`src/rtl/instr_fetch.sv`:
```
// Fetch stage: owns the PC, reads the asynchronous instruction memory and
// holds the fetched word in an IF/ID register with a valid/ready handshake.
module instr_fetch #(
  parameter logic [31:0] RESET_PC   = 32'h0000_0000,
  parameter int unsigned IMEM_AW    = 6,
  parameter logic [31:0] HALT_INSTR = 32'hFFFF_FFFF
) (
  input  logic               clk,
  input  logic               reset_n,
  output logic [IMEM_AW-1:0] imem_addr,
  input  logic [31:0]        imem_data,
  input  logic               redirect_valid,
  input  logic [31:0]        redirect_pc,
  output logic               id_valid,
  input  logic               id_ready,
  output logic [31:0]        id_instr,
  output logic [31:0]        id_pc,
  output logic [31:0]        id_pc_plus4,
  output logic [1:0]         state,
  output logic [31:0]        fault_pc
);

  typedef enum logic [1:0] {
    ST_RUN   = 2'b00,
    ST_HALT  = 2'b01,
    ST_FAULT = 2'b10
  } state_e;

  state_e      state_q, state_d;
  logic [31:0] pc_q, pc_d;
  logic        id_valid_q, id_valid_d;
  logic [31:0] id_instr_q, id_instr_d;
  logic [31:0] id_pc_q, id_pc_d;
  logic [31:0] id_pc_plus4_q, id_pc_plus4_d;
  logic [31:0] fault_pc_q, fault_pc_d;

  logic redirect_c;
  logic redirect_bad_c;
  logic advance_c;
  logic in_range_c;
  logic is_halt_c;

  // Event decode shared by the next-state and datapath logic
  always_comb begin
    redirect_c     = redirect_valid && (state_q != ST_FAULT);
    redirect_bad_c = redirect_c && (redirect_pc[1:0] != 2'b00);
    advance_c      = (state_q == ST_RUN) && (!id_valid_q || id_ready);
    in_range_c     = (pc_q[31:IMEM_AW+2] == '0) && (pc_q[1:0] == 2'b00);
    is_halt_c      = (imem_data == HALT_INSTR);
  end

  always_ff @(posedge clk or negedge reset_n) begin
    if (!reset_n) state_q <= ST_RUN;
    else          state_q <= state_d;
  end

  always_comb begin
    state_d = state_q;
    if (redirect_c) begin
      state_d = redirect_bad_c ? ST_FAULT : ST_RUN;
    end else if (advance_c) begin
      if (!in_range_c)    state_d = ST_FAULT;
      else if (is_halt_c) state_d = ST_HALT;
    end
  end

  // Datapath: an IF/ID entry drains on id_ready unless refilled or flushed
  always_comb begin
    pc_d          = pc_q;
    id_valid_d    = id_valid_q && !id_ready;
    id_instr_d    = id_instr_q;
    id_pc_d       = id_pc_q;
    id_pc_plus4_d = id_pc_plus4_q;
    fault_pc_d    = fault_pc_q;
    if (redirect_c) begin
      id_valid_d = 1'b0;
      if (redirect_bad_c) fault_pc_d = redirect_pc;
      else                pc_d       = redirect_pc;
    end else if (advance_c) begin
      if (!in_range_c) begin
        fault_pc_d = pc_q;
      end else if (!is_halt_c) begin
        id_instr_d    = imem_data;
        id_pc_d       = pc_q;
        id_pc_plus4_d = pc_q + 32'd4;
        id_valid_d    = 1'b1;
        pc_d          = pc_q + 32'd4;
      end
    end
  end

  always_ff @(posedge clk or negedge reset_n) begin
    if (!reset_n) begin
      pc_q          <= RESET_PC;
      id_valid_q    <= 1'b0;
      id_instr_q    <= '0;
      id_pc_q       <= '0;
      id_pc_plus4_q <= '0;
      fault_pc_q    <= '0;
    end else begin
      pc_q          <= pc_d;
      id_valid_q    <= id_valid_d;
      id_instr_q    <= id_instr_d;
      id_pc_q       <= id_pc_d;
      id_pc_plus4_q <= id_pc_plus4_d;
      fault_pc_q    <= fault_pc_d;
    end
  end

  assign imem_addr   = pc_q[IMEM_AW+1:2];
  assign id_valid    = id_valid_q;
  assign id_instr    = id_instr_q;
  assign id_pc       = id_pc_q;
  assign id_pc_plus4 = id_pc_plus4_q;
  assign state       = state_q;
  assign fault_pc    = fault_pc_q;

endmodule

```
`config.mk`:
```
export PLATFORM = asap7
export DESIGN_NAME = instr_fetch
export DESIGN_NICKNAME = d
export VERILOG_FILES = /design/src/rtl/instr_fetch.sv
export SDC_FILE = /design/constraint.sdc
export NUM_CORES = 1
export LEC_CHECK = 0
export ABC_AREA = 1
export BUFFER_PORTS_ARGS = -buffer_cell BUFx2_ASAP7_75t_R
export CORE_ASPECT_RATIO = 2
export CORE_MARGIN = 0.5
export CORE_UTILIZATION = 50
export CORNER = TC
export CTS_CLUSTER_DIAMETER = 40
export CTS_CLUSTER_SIZE = 16
export DETAILED_ROUTE_END_ITERATION = 7
export GPL_ROUTABILITY_DRIVEN = 0
export PLACE_DENSITY = 0.72
export SETUP_SLACK_MARGIN = 20.0
export SLEW_MARGIN = 40
export SYNTH_ARGS = -nofsm -noshare
export SYNTH_HDL_FRONTEND = slang
export SYNTH_SLANG_ARGS = --single-unit
```
`constraint.sdc`:
```
# times in ps, capacitances in fF
create_clock -name clk -period 520 [get_ports clk]
set_input_delay 104 -clock clk [delete_from_list [all_inputs] [get_ports clk]]
set_output_delay 104 -clock clk [all_outputs]
set_load 1 [all_outputs]
```
==> metrics.txt, run 1 <==
buffers and inverters on the worst path=3; worst hold slack=about 34 ps; clock tree sinks=roughly 160; clk root buf=BUFx8; Worst-path clk slew=approximately 13 ps; Post-Syn Instances=between 900 and 1,000; Power, Total=~1.6 mW; crit path to=pc_q[31]$_DFFE_PN0P_; DR vias=8,940; dpl cells=about 1,500; Via density=a little under 6; f_max=2.34 GHz; Port-buffer cells=204; crit path from=state[0]$_DFFE_PN0P_; Net count, final=roughly 1,400; CP peak stage delay=69 ps; Seq pwr share=between 20 and 30%; VDD IR max=approximately 3.2 mV; final std cells w/o fill=1,512; WP data arrival=between 400 and 500 ps; Place WS=~69 ps; Post-DP Area=approximately 160 sq um; Final Cycle Share=about 82%; DRC=0; RSZ-0062 raised after global routing=false; CTS hold repair buffers=0; Slowest-stage cell, CP=BUFx3; final worst slack=just over 90 ps; Pwr Density=between 9000 and 10,000 nW/um^2; Crit Reg-Reg Endpoint=pc_q[31]$_DFFE_PN0P_; Reg2Reg Setup Slack=roughly 94 ps; worst-path cell chain=INVx3, OA21x2, BUFx3, NAND2x2, NOR2x2, AOI21x1, BUFx3, NOR3x1, NOR2x1; FF-to-FF path depth=9; YS warnings=1; Int Power=roughly 0.94 mW; CTS resizes=0; max-slew violation count=0; kind of cell adding the most delay to the critical path=buffers and inverters; worst setup path class=register to register; cell depth of the worst setup path=9; worst relative slew slack=a little under three fifths; CTS tree=done; Setup crit start kind=register; vias in the first global route=about 8,400; first-pass GRT wire length=around 4.1 mm; CTS H-Tree Depth=4; post-synthesis sequential area ratio=approximately 45%; WL final=roughly 2.5 mm; worst slew pin tran=139 ps; setup TNS=0 ps; Detailed Place HPWL=1.94 mm; CP Capture Type=register; Area Overhead vs Synth=23.5%; n_diodes=0; Pre-Repair DR Iteration Count=2; Longest Clk Path Bufs=2; Remaining Overflow, GRT=0; Logic pwr share=a little under half; Layout Utilization=62.4%; Setup Skew=about 7.4 ps; Starting Density=about half; most frequent CP cell=BUFx3; boundary pin count=205; post-route cell area=roughly 170 sq um; number of DRC markers in iteration 0=roughly 130; CP required=575 ps; RR Startpoint=state[0]$_DFFE_PN0P_; max_cap viols=0; # setup viols final=0; Hold WC Path Type=input pin to asynchronous set/reset pin; final worst path period need=roughly 430 ps; Lkg Pwr=approximately 120 nW; Routed WL per cell=1.68 microns; Core Area=about 270 sq um; Synth Cell Area=about 140 sq um; antenna-violating nets left=0; Die X=about 13 microns; worst skew pair latency=80 ps; outcome=finished clean; Rows=86; fraction of layout cells with a size suffix above 1=31.9%; most frequent cells in the layout=INVx1 (205), BUFx2 (203), DFFASRHQNx1 (161), TIEHIx1 (161), NAND2x1 (106); leading cell type in the layout, fill and taps excluded=INVx1; Crit Path Max Fanout=30; Clock Power Share=between 20% and 30%; Switching Share=about 43%; Netlist cell types=30; setup bufs post-CTS=0; die height=24.3 microns; net switching power=around 0.69 mW; total CTS buffers=17; Tot GR Track Use=between 10% and 20%; Mapped Avg Cell Area=between 0.1 and 0.15 sq um; largest net degree at the start of global routing=between 80 and 90; #FFs+latches synth=between 150 and 200; final hold vios=0; die area=308 sq um
==> worst min path at each step <==
stage	depth (start not counted)	to	start
final	1	id_pc_plus4[12]$_DFFE_PN0P_	reset_n
after detailed placement	1	state[1]$_DFFE_PN0P_	state[1]$_DFFE_PN0P_
after global placement	1	state[1]$_DFFE_PN0P_	state[1]$_DFFE_PN0P_
after CTS	3	id_instr[24]$_DFFE_PN0P_	imem_data[24]
after floorplan	1	state[1]$_DFFE_PN0P_	state[1]$_DFFE_PN0P_
after global routing	1	id_pc_plus4[12]$_DFFE_PN0P_	reset_n
==> cells by family (layout without fill, tap and decap cells) <==
kind of cell	count (synthesis)	count (layout)	share of synthesized area, %
AND/OR/NAND/NOR	377	377	29.8
buffers and inverters	263	464	10.6
AO/OA/AOI/OAI	166	166	13.5
flip-flops	161	161	44.8
XOR/XNOR	11	11	1.30
other	1	161	0.0321
==> synthesized netlist by cell type <==
master	number	area share (%)
OR4x1	1	0.075
NAND2x1	106	6.8
INVx3	2	0.11
OA21x2	8	0.60
INVx5	1	0.075
AO22x1	1	0.096
TIEHIx1	1	0.032
NAND3x1	36	4.2
AND4x1	5	0.37
NAND2x2	63	6.7
INVx1	205	6.6
BUFx4f	6	0.51
AND2x2	84	5.4
NOR2x1	62	4.0
NOR3x1	14	1.6
AO21x1	32	2.1
BUFx2	30	1.6
BUFx5	1	0.086
AND3x1	1	0.064
NOR2x2	2	0.21
DFFASRHQNx1	161	45
OAI21x1	88	7.5
BUFx3	12	0.77
AOI21x1	37	3.2
OR3x1	2	0.13
AND4x2	1	0.086
XNOR2x2	1	0.12
BUFx6f	3	0.32
XOR2x2	10	1.2
BUFx12f	3	0.58
==> routing by layer <==
metal / wire length [microns] / GRT usage (%)
M2: 938 / 23.9
M3: 1280 / 20.9
M4: 250 / 3.74
M5: 66 / 3.15
M6: 0 / 0
M7: 0 / 0
==> power groups by stage <==
stage          registers, mW  clock network (mW)  logic, mW
6_report               0.446               0.436      0.750
5_1_grt                0.450               0.452      0.791
4_1_cts                0.446               0.441      0.754
3_5_place_dp           0.451                   0      0.752
3_3_place_gp           0.451                   0      0.743
2_1_floorplan          0.437                   0      0.666
==> area by class of cell <==
type / instances / area, sq um
fill: 1425 / 101
sequential: 161 / 61.0
multi-input combinational: 554 / 60.6
timing repair buffer: 224 / 17.7
inverter: 208 / 9.21
tie: 161 / 7.04
clock buffer: 24 / 6.56
tap: 172 / 5.02
clock inverter: 8 / 1.01
==> state kept, by name, indices dropped and copies added (netlist names) <==
signal	count
id_instr	32
id_pc_plus4	30
id_valid	1
state	2
id_pc	32
pc_q	32
fault_pc	32
Note: power is estimated with default switching activity, not from simulation.
==> run 2, diff against run 1 <==
Settings changed: PLACE_DENSITY 0.72 to 0.75.
Clock period 520 ps to 360 ps, I/O delays scaled along.
==> run 2 against run 1 <==
Global-route usage increased by 0.091 points. Hold slack lost 28 ps. Critical path type unchanged. Register-to-register slack worse by 63 ps. Sequential power up 40%. Sequential share of layout area decreased by 0.21 points.
==> metrics.txt, run 2 (synthesized netlist as in run 1, its figures left out) <==
outcome=finished clean; die height=around 24 microns; max_cap viols=0; Power, Total=roughly 2.4 mW; worst setup path class=register to register; clock tree sinks=~160; worst slew pin tran=~150 ps; Detailed Place HPWL=slightly below 2 mm; Hold WC Path Type=input pin to register; Core Area=between 200 and 300 sq um; fraction of layout cells with a size suffix above 1=around 33%; Multi-input gate area=between 60 and 70 sq um; clk root buf=BUFx8; Place WS=24.3 ps; worst relative slew slack=a little over half; Longest Clk Path Bufs=2; buffers and inverters on the worst path=2; # setup viols final=0; max-slew violation count=0; DR vias=just over 9,000; Setup Skew=roughly 13 ps; worst skew pair latency=roughly 86 ps; Net count, final=1,415; f_max=3.03 GHz; Pwr Density=~14,000 nW/um^2; Slowest-stage cell, CP=DFFASRHQNx1; setup TNS=0 ps; Routed WL per cell=1.68 microns; final worst slack=30.4 ps; final worst path period need=roughly 330 ps; worst hold slack=6.13 ps; Crit Path Max Fanout=14; antenna-violating nets left=0; number of DRC markers in iteration 0=~100; RSZ-0062 raised after global routing=false; final hold vios=0; Post-DP Area=between 150 and 200 sq um; CTS H-Tree Depth=4; Worst-path clk slew=14 ps; CP required=415 ps; Lkg Pwr=~120 nW; WL final=2.57 mm; Die X=around 13 microns; Fillers=approximately 1,400; kind of cell adding the most delay to the critical path=simple AND/OR/NAND/NOR gates; CP Capture Type=register; worst-path cell chain=NAND2x1, NOR2x1, NAND2x1, NOR2x1, NAND2x1, NOR2x1, NAND2x2, BUFx6f, BUFx3, NAND2x1, OAI21x1; total CTS buffers=17; post-route cell area=between 150 and 200 sq um; first-pass GRT wire length=4.23 mm; Via density=roughly 6; Port-buffer cells=between 200 and 250; Area Overhead vs Synth=24.2%; DRC=0; Final Cycle Share=roughly nine tenths; vias in the first global route=between 8,000 and 9,000; largest net degree at the start of global routing=57; VDD IR max=6.19 mV; leading cell type in the layout, fill and taps excluded=INVx1; Tot GR Track Use=between 10% and 20%; Pre-Repair DR Iteration Count=3; most frequent CP cell=NAND2x1; most frequent cells in the layout=INVx1 (205), BUFx2 (204), DFFASRHQNx1 (161), TIEHIx1 (161), NAND2x1 (106); Setup crit start kind=register; Remaining Overflow, GRT=0; die area=~300 sq um; CP peak stage delay=72 ps; register area=around 61 sq um; WP data arrival=around 380 ps; Rows=between 80 and 90; Starting Density=50.5%; n_diodes=0; CTS tree=done; boundary pin count=between 200 and 250
## run 2: final timing paths
kind / depth (start not counted) / slack [ps] / end / from
min reg2reg: 1 / 60 / id_pc[4]$_DFFE_PN0P_ / pc_q[4]$_DFFE_PN0P_
min in group asynchronous: 1 / 12 / id_pc[27]$_DFFE_PN0P_ / reset_n
min: 3 / 6 / id_instr[10]$_DFFE_PN0P_ / imem_data[10]
max in group asynchronous: 2 / 230 / pc_q[28]$_DFFE_PN0P_ / reset_n
max: 11 / 30 / id_instr[13]$_DFFE_PN0P_ / pc_q[21]$_DFFE_PN0P_
max reg2reg: 11 / 30 / id_instr[13]$_DFFE_PN0P_ / pc_q[21]$_DFFE_PN0P_
## run 2: report_power, final
part | leakage [nW] | switching, mW | internal (mW) | total, mW
combinational | 82.6 | 0.699 | 0.435 | 1.13
sequential | 25.4 | 0.0747 | 0.551 | 0.626
clock | 10.3 | 0.247 | 0.349 | 0.596
## run 2: cell type report
type                    count  share of cell area, %
inverters                 208                   5.45
well taps                 172                   2.97
repair buffers            244                   11.2
tie cells                 161                   4.16
clock inverters            12                  0.983
clock buffers              19                   3.30
multi-input cells         554                   35.8
flip-flops and latches    161                   36.1
## run 2: worst register-to-register path: stages (launching register included)
cell and delay, ps:
DFFASRHQNx1 72, NAND2x1 24, NOR2x1 21, NAND2x1 16, NOR2x1 13, NAND2x1 25, NOR2x1 26, NAND2x2 18
BUFx6f 23, BUFx3 37, NAND2x1 19, OAI21x1 10
## run 2: routing by layer
metal  wire length (microns)  GRT usage (%)  vias up
M1                         -              -     3492
M6                         0              0        0
M5                        69           3.17        0
M4                       262           3.59       78
M3                      1280           21.1      532
M2                       950           24.4     5000
M7                         0              0        -
## run 2: stage by stage
step / std cells / util [%]
global placement: 1495 / 59.9
CTS: 1526 / 62.6
global route: 1531 / 62.7
finish: 1531 / 62.7
detailed placement: 1495 / 59.9
floorplan: 1139 / -
## run 2: repair_timing
item | in CTS | in global routing
endpoints found under the setup margin | 0 | 12
resized for setup | 0 | 0
hold buffers | 0 | 0
setup buffers | 0 | 5
